`config.mk`:
```
export PLATFORM = asap7
export DESIGN_NAME = class_arbiter
export DESIGN_NICKNAME = d
export VERILOG_FILES = /design/src/rtl/class_arbiter.sv
export SDC_FILE = /design/constraint.sdc
export NUM_CORES = 1
export LEC_CHECK = 0
export BUFFER_PORTS_ARGS = -buffer_cell BUFx3_ASAP7_75t_R
export CELL_PAD_IN_SITES_DETAIL_PLACEMENT = 1
export CELL_PAD_IN_SITES_GLOBAL_PLACEMENT = 2
export CORE_MARGIN = 3
export CORE_UTILIZATION = 29
export CORNER = TC
export DETAILED_ROUTE_END_ITERATION = 8
export PLACE_DENSITY = 0.83
export SETUP_SLACK_MARGIN = 10.0
export SKIP_CTS_REPAIR_TIMING = 1
export SYNTH_ARGS = -nofsm -noshare
export SYNTH_HDL_FRONTEND = slang
export SYNTH_SLANG_ARGS = --single-unit
```
`constraint.sdc`:
```
# times in ps, capacitances in fF
create_clock -name clk -period 350 [get_ports clk]
set_clock_uncertainty 10 [all_clocks]
set_input_delay 35 -clock clk [delete_from_list [all_inputs] [get_ports clk]]
set_output_delay 35 -clock clk [all_outputs]
set_load 2 [all_outputs]
```
`src/rtl/class_arbiter.sv`:
```
// Two-class weighted round-robin arbiter between FWFT FIFOs and two paused destinations.
// Registered output word with one-cycle latency and an urgent almost-full override.
module class_arbiter #(
    parameter int WEIGHT0 = 3,
    parameter int WEIGHT1 = 1
) (
    input  logic       clk,
    input  logic       reset,
    input  logic [9:0] fifo0_data,
    input  logic       fifo0_empty,
    input  logic       fifo0_almost_full,
    input  logic [9:0] fifo1_data,
    input  logic       fifo1_empty,
    input  logic       fifo1_almost_full,
    input  logic       dest0_pause,
    input  logic       dest1_pause,
    output logic       read0,
    output logic       read1,
    output logic [9:0] data_out,
    output logic       valid_out,
    output logic       dest_sel,
    output logic [1:0] arb_state
);

    typedef enum logic [1:0] {
        IDLE   = 2'b00,
        SERVE0 = 2'b01,
        SERVE1 = 2'b10
    } state_t;

    localparam logic [3:0] LOAD0 = 4'(WEIGHT0 - 1);
    localparam logic [3:0] LOAD1 = 4'(WEIGHT1 - 1);

    state_t     state;
    logic [3:0] credit;
    logic       elig0;
    logic       elig1;
    logic       grant0;
    logic       grant1;

    function automatic logic eligible(input logic empty, input logic dsel,
                                      input logic p0, input logic p1);
        return !empty && !(dsel ? p1 : p0);
    endfunction

    function automatic logic [3:0] dec_sat(input logic [3:0] c);
        return (c != 4'd0) ? c - 4'd1 : 4'd0;
    endfunction

    assign elig0 = eligible(fifo0_empty, fifo0_data[8], dest0_pause, dest1_pause);
    assign elig1 = eligible(fifo1_empty, fifo1_data[8], dest0_pause, dest1_pause);

    // Grant decision: combinational from state, credit and current FIFO/pause inputs.
    always_comb begin
        grant0 = 1'b0;
        grant1 = 1'b0;
        if (!reset) begin
            if (elig0 && elig1) begin
                if (fifo0_almost_full != fifo1_almost_full) begin
                    grant0 = fifo0_almost_full;
                    grant1 = fifo1_almost_full;
                end else begin
                    case (state)
                        SERVE0: begin
                            grant0 = (credit != 4'd0);
                            grant1 = (credit == 4'd0);
                        end
                        SERVE1: begin
                            grant1 = (credit != 4'd0);
                            grant0 = (credit == 4'd0);
                        end
                        default: grant0 = 1'b1;
                    endcase
                end
            end else begin
                grant0 = elig0;
                grant1 = elig1;
            end
        end
    end

    assign read0     = grant0;
    assign read1     = grant1;
    assign arb_state = state;

    // Output stage: granted word registered one cycle after the pop.
    always_ff @(posedge clk) begin
        if (reset) begin
            state     <= IDLE;
            credit    <= 4'd0;
            valid_out <= 1'b0;
            data_out  <= 10'd0;
            dest_sel  <= 1'b0;
        end else begin
            valid_out <= grant0 | grant1;
            if (grant0) begin
                data_out <= fifo0_data;
                dest_sel <= fifo0_data[8];
                if (state == SERVE0) begin
                    credit <= dec_sat(credit);
                end else begin
                    credit <= LOAD0;
                    state  <= SERVE0;
                end
            end else if (grant1) begin
                data_out <= fifo1_data;
                dest_sel <= fifo1_data[8];
                if (state == SERVE1) begin
                    credit <= dec_sat(credit);
                end else begin
                    credit <= LOAD1;
                    state  <= SERVE1;
                end
            end else begin
                state <= IDLE;
            end
        end
    end

endmodule

```
## Yosys cells after proc, flatten, opt, wreduce, memory -nomap -nowiden

Index checks and enable logic that the tools add are counted.

- Add/subtract/negate cells: 1
- Multipliers: 0
- Divide/modulo/power cells: 0
- $lt $le $gt $ge: 0
- Equality and inequality tests: 5
- Shift-type cells: 0
- Muxes and demuxes: 23
- Bitwise logic cells: 1
- Reductions and logical operators: 11

Operator list:

| operator | count |
|---|---|
| two-way mux 10 bit | 2 |
| two-way mux 4 bit | 5 |
| two-way mux 1 bit | 10 |
| two-way mux 2 bit | 4 |
| zero test 1 bit | 4 |
| zero test 4 bit | 1 |
| one-hot mux 1 bit (2 select lines) | 2 |
| nonzero test 4 bit | 1 |
| subtractor 4 x 1 -> 4 bit (second input constant) | 1 |
| logical AND 1 bit | 3 |
| != test 3 bit (second input constant) | 1 |
| equality test 2 x 1 -> 1 bit (second input constant) | 1 |
| equality test 2 bit (second input constant) | 1 |
| != test 2 bit (second input constant) | 1 |
| AND reduction 2 bit | 1 |
| nonzero test 2 bit | 1 |
| != test 1 bit | 1 |
| OR 1 bit | 1 |

- Flip-flop bits (word level): 18
- Bits in latches: 0
- Memory bits (writable): 0
- ROM bits: 0
- Output and inout bits: 16
- Logic and storage cells: 46
- Memories: 0

## Depth between registers and ports, before layout

Gate-level depths: netlist of the first run.

- Depth after elaboration: 8
- Mapped depth: 9
- Gate-level depth less buffers: 7

## Worst setup path before layout of the first run

OpenSTA, ideal clock, no wires.

- Kind: flip-flop to flip-flop
- Start: register credit[0]
- End: register data_out[4]
- Data arrival time: 241.7 ps
- Data required time: 319.9 ps
- Slack: 78.2 ps
- Stages on the path, launching flop included: 9
- Path buffers: 2
- Cell sequence: DFFHQNx1 -> BUFx6f -> NAND3x2 -> OR4x1 -> AOI22x1 -> OA21x2 -> BUFx3 -> OR3x1 -> AND3x2

- Word-level cells in the longest chain between the ends: 6
- Elaborated cells on any way between the ends: 12

Ends and longest elaborated chain:

| what | RTL line | source |
|---|---|---|
| from (decl) | 35 | `logic [3:0] credit;` |
| from (signal assigned) | 100 | `credit <= dec_sat(credit);` |
| from (signal assigned) | 109 | `credit <= dec_sat(credit);` |
| zero test 4 bit or nonzero test 4 bit (tied branches) | - |  |
| one-hot mux 1 bit (2 select lines) | 63 | `case (state)` |
| two-way mux 1 bit | 59 | `if (fifo0_almost_full != fifo1_almost_full) begin` |
| two-way mux 1 bit | 58 | `if (elig0 && elig1) begin` |
| two-way mux 1 bit | 57 | `if (!reset) begin` |
| two-way mux 10 bit or nonzero test 2 bit (tied branches) | - |  |
| to (signal assigned) | 97 | `data_out <= fifo0_data;` |
| to (signal assigned) | 106 | `data_out <= fifo1_data;` |
| to (decl) | 19 | `output logic [9:0] data_out,` |

Several ways; a longest one is shown, not always the timed one.
A chain may end at the register's enable or synchronous reset.

## Worst setup path in the final report of the first run

- Start: register credit[1]
- End: output read0

- Word-level cells in the longest chain between the ends: 5
- Elaborated cells on any way between the ends: 6

Ends and longest elaborated chain:

| what | RTL line | source |
|---|---|---|
| zero test 4 bit or nonzero test 4 bit (tied branches) | 70, 65 |  |
| one-hot mux 1 bit (2 select lines) (*) | 63 |  |
| two-way mux 1 bit (*) | 59 |  |
| two-way mux 1 bit (*) | 58 |  |
| two-way mux 1 bit (*) | 57 |  |
| to (decl) | 17 | `output logic read0,` |

Every way passes the cells marked *; elsewhere a longest branch is shown, timed or not.

==> flow_metrics.env, run 1 <==
export IMPL_numPortBuffers=43
export IMPL_drt_vias_per_instance=5.777
export IMPL_dieHeight_um=13.29
export IMPL_min_path_type="primary input to flip-flop"
export IMPL_ys_warn_count=1
export IMPL_initial_core_util=0.3031
export IMPL_worst_setup_path_end_kind="output pin"
export IMPL_maxSlewViolCount=0
export IMPL_rows=26
export IMPL_layout_drive_gt1_share=0.5085
export IMPL_vdd_drop_max_mv=2.115
export IMPL_setup_tns_ps=0
export IMPL_powerDensity_nw_per_um2=8340
export IMPL_path_buf_inv=2
export IMPL_synth_simple_gate_area_frac=0.3201
export IMPL_slew_headroom=0.8129
export IMPL_tightest_slew_ps=59.88
export IMPL_netlist_area_um2=15.40
export IMPL_dr_pass1_iters=2
export IMPL_finalPower_uw=173.3
export IMPL_slowest_delay_ps=84
export IMPL_dp_hpwl_um=392.2
export IMPL_status="finished clean"
export IMPL_cts_root_buf="BUFx2"
export IMPL_final_core_util=0.4090
export IMPL_grt_overflow_total=0
export IMPL_netlist_instances=134
export IMPL_wl_um=460
export IMPL_fp_dieArea_um2=176.5
export IMPL_syn_num_nets=162
export IMPL_area_growth_pct=34.95
export IMPL_crit_family="flip-flops"
export IMPL_synth_xor_area_frac=0
export IMPL_yosysSeqAreaShare=0.3220
export IMPL_cts_tree="built"
export IMPL_drt_iter0_drc=24
export IMPL_async_flop_share=0
export IMPL_path_cells="AND4x1 > OR3x1 > AOI22x1 > OA21x2 > INVx3 > BUFx3"
export IMPL_start_kind="flip-flop"
export IMPL_cts_buffers=3
export IMPL_track_usage=0.03151
export IMPL_synth_comb_area_leader="simple AND/OR/NAND/NOR gates"
export IMPL_ys_ff_latch=17
export IMPL_gp_congestion=0.4853
export IMPL_grt_pass1_vias=1368
export IMPL_worstSkewPairLatency_ps=46
export IMPL_dp_cells=224
export IMPL_num_nets_final=206
export IMPL_period_share=0.9342
export IMPL_hold_viol=0
export IMPL_ff_latch_area_um2=4.986
export IMPL_drc_errors=0
export IMPL_cts_sinks=17
export IMPL_synth_compound_area_frac=0.2064
export IMPL_crit_fanout=13
export IMPL_ys_types=29
export IMPL_fmax_ghz=3.058
export IMPL_finalSetupViolCount=0
export IMPL_rsz0062_at_grt="false"
export IMPL_wl_per_cell_um=2.009
export IMPL_period_needed_ps=327.0
export IMPL_synthAdderAreaFrac=0.008523
export IMPL_critPathRequiredTime_ps=305
export IMPL_multi_input_area_um2=8.238
export IMPL_worstPathArrival_ps=282
export IMPL_core_area_um2=50.80
export IMPL_critPathKind="flip-flop to output pin"
export IMPL_grt_pass1_wl_um=703
export IMPL_setup_ws_ps=23.04
export IMPL_final_cells=229
export IMPL_power_leakage_uw=0.01953
export IMPL_diodes=0
export IMPL_critPathSlowestCell="DFFHQNx2"
export IMPL_grt_max_degree=17
export IMPL_num_fill_cells=338
export IMPL_dp_slack_ps=48.84
export IMPL_clk_pin_slew_ps=34
export IMPL_cts_buffer_depth=2
export IMPL_via_count=1323
export IMPL_die_w_um=13.29
export IMPL_synth_avg_cell_area_um2=0.1149
export IMPL_cap_viol_max_count=0
export IMPL_pin_count=44
export IMPL_synthFlopType="DFFHQNx1"
export IMPL_ant_nets=0
export IMPL_cts_max_level=1
==> cells by family after synthesis <==
family,after synthesis
fa+ha+maj,1
simple gates,52
compound gates,29
flops,17
buf+inv,35
==> sequential cells by signal (all words and copies together) (netlist names) <==
name,count
valid_out,1
arb_state,2
data_out,10
credit,4
==> final timing paths <==
kind,endpoint,from,slack (ps),cells past startpoint
max,read0,credit[1],23,6
min,credit[0],reset,5,3
max reg2reg,data_out[2],credit[1],61,7
min reg2reg,data_out[3],data_out[3],72,3
==> cells in the final DEF (no fill, tap or decap), drive strengths merged <==
cell and instances:
AND3 13, AOI21 1, AO32 2, OR2 4
OAI21 2, NAND3 1, AND4 2, OA21 13
NAND2 2, OR3 25, DFFHQN 17, AOI22 1
OR4 1, AO22 2, AND2 3, AO21 5
MAJ 1, AOI211 1, BUF 52, OA211 2
NOR2 1, INV 26
==> tightest hold or removal path, cell delays in order <==
cell and delay [ps]:
BUFx3 15, NOR2x1 9, AO22x1 20
==> synth_stat cells, drive strengths merged (3+ instances only) <==
master / number / area share
INV: 26 / 0.077
OR3: 25 / 0.14
AND2: 3 / 0.017
AO21: 5 / 0.028
OA21: 13 / 0.086
OR2: 4 / 0.023
DFFHQN: 17 / 0.32
BUF: 9 / 0.066
AND3: 13 / 0.082
==> layer usage <==
layer	part of all wire	GRT usage	wire length, um	up-vias
M4	0.16	0.02993	75	29
M1	-	-	-	536
M3	0.44	0.06004	204	83
M5	0.10	0.02117	47	0
M7	0	0	0	-
M2	0.29	0.04561	133	675
M6	0	0	0	0
==> report_power, final <==
part           switching, uW  internal, uW
sequential              2.73          63.2
clock                   21.0          37.1
combinational           22.4          26.7
total                   46.1           127
==> metrics by stage <==
stage | hold slack (ps) | cell area, um^2
3_3_place_gp | 59.98 | 20.00
3_5_place_dp | 60.94 | 20.00
4_1_cts | 4.995 | 20.66
2_1_floorplan | 38.33 | 15.40
6_report | 4.914 | 20.78
5_1_grt | 4.967 | 20.78
==> cell type report <==
cell class,instances,share of cell area
Multi-Input combinational cell,82,0.3965
Sequential cell,17,0.2400
Timing Repair Buffer,48,0.2021
Tap cell,52,0.07298
Inverter,26,0.05684
Clock buffer,4,0.03158
No activity file was read; power rests on OpenSTA's default activity.
==> run 2, diff against run 1 <==
Settings changed: RECOVER_POWER set to 25.
Clock period 350 ps to 360 ps, I/O delays scaled along.
==> flow_metrics.env, run 2 (synthesized netlist as in run 1, its figures left out) <==
export IMPL_path_cells="NAND3x2 > OR4x1 > AOI22x1 > OA21x2 > INVx3 > BUFx3"
export IMPL_comb_power_share=0.325
export IMPL_seq_power_share=0.420
export IMPL_power_leakage_uw=0.01957
export IMPL_slew_headroom=0.7022
export IMPL_wl_um=479
export IMPL_fp_dieArea_um2=176.5
export IMPL_p_int_uw=108.7
export IMPL_grt_pass1_wl_um=710
export IMPL_pin_count=44
export IMPL_period_share=0.9207
export IMPL_rsz0062_at_grt="false"
export IMPL_critPathSlowestCell="DFFHQNx2"
export IMPL_reg2reg_to="credit[2]"
export IMPL_dr_pass1_iters=4
export IMPL_finalPower_uw=152.3
export IMPL_vdd_drop_max_mv=1.517
export IMPL_crit_family="flip-flops"
export IMPL_worst_setup_path_end_kind="output pin"
export IMPL_cts_sinks=17
export IMPL_largest_reg_flops=10
export IMPL_cp_endpoint="read0"
export IMPL_drt_iter0_drc=27
export IMPL_wl_m3_um=226
export IMPL_crit_fanout=13
export IMPL_finalSetupViolCount=0
export IMPL_diodes=0
export IMPL_wl_per_cell_um=2.047
export IMPL_worst_hold_slack_ps=7.426
export IMPL_status="finished clean"
export IMPL_start_kind="flip-flop"
export IMPL_layout_commonest_cell="BUFx3"
export IMPL_critPathKind="flip-flop to output pin"
export IMPL_maxSlewViolCount=0
export IMPL_tightest_slew_ps=95.29
export IMPL_startpoint="credit[0]"
export IMPL_period_needed_ps=331.5
export IMPL_path_buf_inv=2
export IMPL_cap_viol_max_count=0
export IMPL_min_path_type="primary input to flip-flop"
export IMPL_cts_tree="built"
export IMPL_clk_pin_slew_ps=32
export IMPL_worstSkewPairLatency_ps=44
export IMPL_powerDensity_nw_per_um2=7293
export IMPL_switching_share=0.2861
export IMPL_area_growth_pct=35.61
export IMPL_dp_hpwl_um=402.7
export IMPL_top_register="data_out"
export IMPL_drt_vias_per_instance=5.551
export IMPL_num_fill_cells=346
export IMPL_worst_path_stages=6
export IMPL_critPathRequiredTime_ps=314
export IMPL_num_nets_final=211
export IMPL_dp_cells=223
export IMPL_final_cells=234
export IMPL_core_area_um2=50.80
export IMPL_numPortBuffers=43
export IMPL_ant_nets=0
export IMPL_cts_buffers=3
export IMPL_p_clk_frac=0.255
export IMPL_grt_pass1_vias=1362
export IMPL_dieHeight_um=13.29
export IMPL_placed_area_um2=19.92
export IMPL_reg2reg_from="credit[0]"
export IMPL_cts_max_level=1
export IMPL_track_usage=0.03178
export IMPL_drc_errors=0
export IMPL_slowest_delay_ps=79
export IMPL_multi_input_area_um2=8.238
export IMPL_cts_root_buf="BUFx2"
export IMPL_r2r_cells=7
export IMPL_most_common_layout_cells="46 x BUFx3, 25 x INVx1, 25 x OR3x1"
export IMPL_reg2reg_slack_ps=74
export IMPL_via_count=1299
export IMPL_grt_max_degree=17
export IMPL_hold_viol=0
export IMPL_final_cell_area_um2=20.88
export IMPL_ff_latch_area_um2=5.001
export IMPL_switchingPower_uw=43.56
export IMPL_cts_buffer_depth=2
export IMPL_wl_m4_um=72
export IMPL_gp_congestion=0.4970
export IMPL_initial_core_util=0.3031
export IMPL_layout_drive_gt1_share=0.5220
export IMPL_worstPathArrival_ps=285
export IMPL_grt_overflow_total=0
export IMPL_fmax_ghz=3.017
export IMPL_die_w_um=13.29
export IMPL_wl_m2_um=138
export IMPL_rows=26
## run 2: changes by cell type in the layout (fill, tap and decap cells not counted)
cell,delta
BUFx3,-2
INVx2,-1
DFFHQNx2,+1
BUFx24,-1
INVx1,+1
BUFx10,+1
BUFx2,+7
DFFHQNx1,-1
## run 2: through the flow
stage | util | setup TNS (ps) | setup slack (ps)
5_1_grt | 0.4110 | 0 | 17.86
6_report | 0.4110 | 0 | 28.53
3_3_place_gp | 0.3921 | 0 | 45.38
4_1_cts | 0.4004 | -7.491 | -7.491
3_5_place_dp | 0.3921 | 0 | 42.80
2_1_floorplan | - | 0 | 88.16
## run 2: power by group through the flow
stage / sequential, uW / combinational (uW) / clock [uW]
after floorplan: 65.2 / 34.2 / 0
after global placement: 66.5 / 47.6 / 0
after detailed placement: 66.5 / 48.1 / 0
after CTS: 64.1 / 48.3 / 39.2
after global routing: 64.2 / 52.3 / 41.2
final: 63.9 / 49.5 / 38.8
## run 2: per-layer routing
layer  share of wire  vias to the layer above  global-route usage
M5             0.086                        0             0.01824
M1                 -                      546                   -
M3              0.47                       79             0.06155
M6                 0                        0                   0
M4              0.15                       27             0.02948
M2              0.29                      647             0.04814
M7                 0                        -                   0
## run 2: worst min-delay path by stage
stage	from	end	slack (ps)	cells past startpoint
6_report	reset	credit[0]	7	3
2_1_floorplan	reset	credit[0]	39	2
4_1_cts	reset	credit[0]	9	3
5_1_grt	reset	credit[0]	8	3
3_5_place_dp	reset	credit[0]	61	3
3_3_place_gp	reset	credit[0]	61	3
## run 2: layout make-up
cell class / instances / share of cell area
inverter: 26 / 0.05587
multi-input combinational: 82 / 0.3946
timing repair buffer: 53 / 0.2172
clock buffer: 4 / 0.02025
sequential: 17 / 0.2395
tap: 52 / 0.07263
## run 2: worst register-to-register path: cells and delay by family (launching register included)
| family | cells | stage delay [ps] |
|---|---|---|
| and+or+nand+nor | 2 | 61 |
| buffers and inverters | 1 | 21 |
| DFF | 1 | 79 |
| AOI/OAI and AO/OA | 4 | 115 |
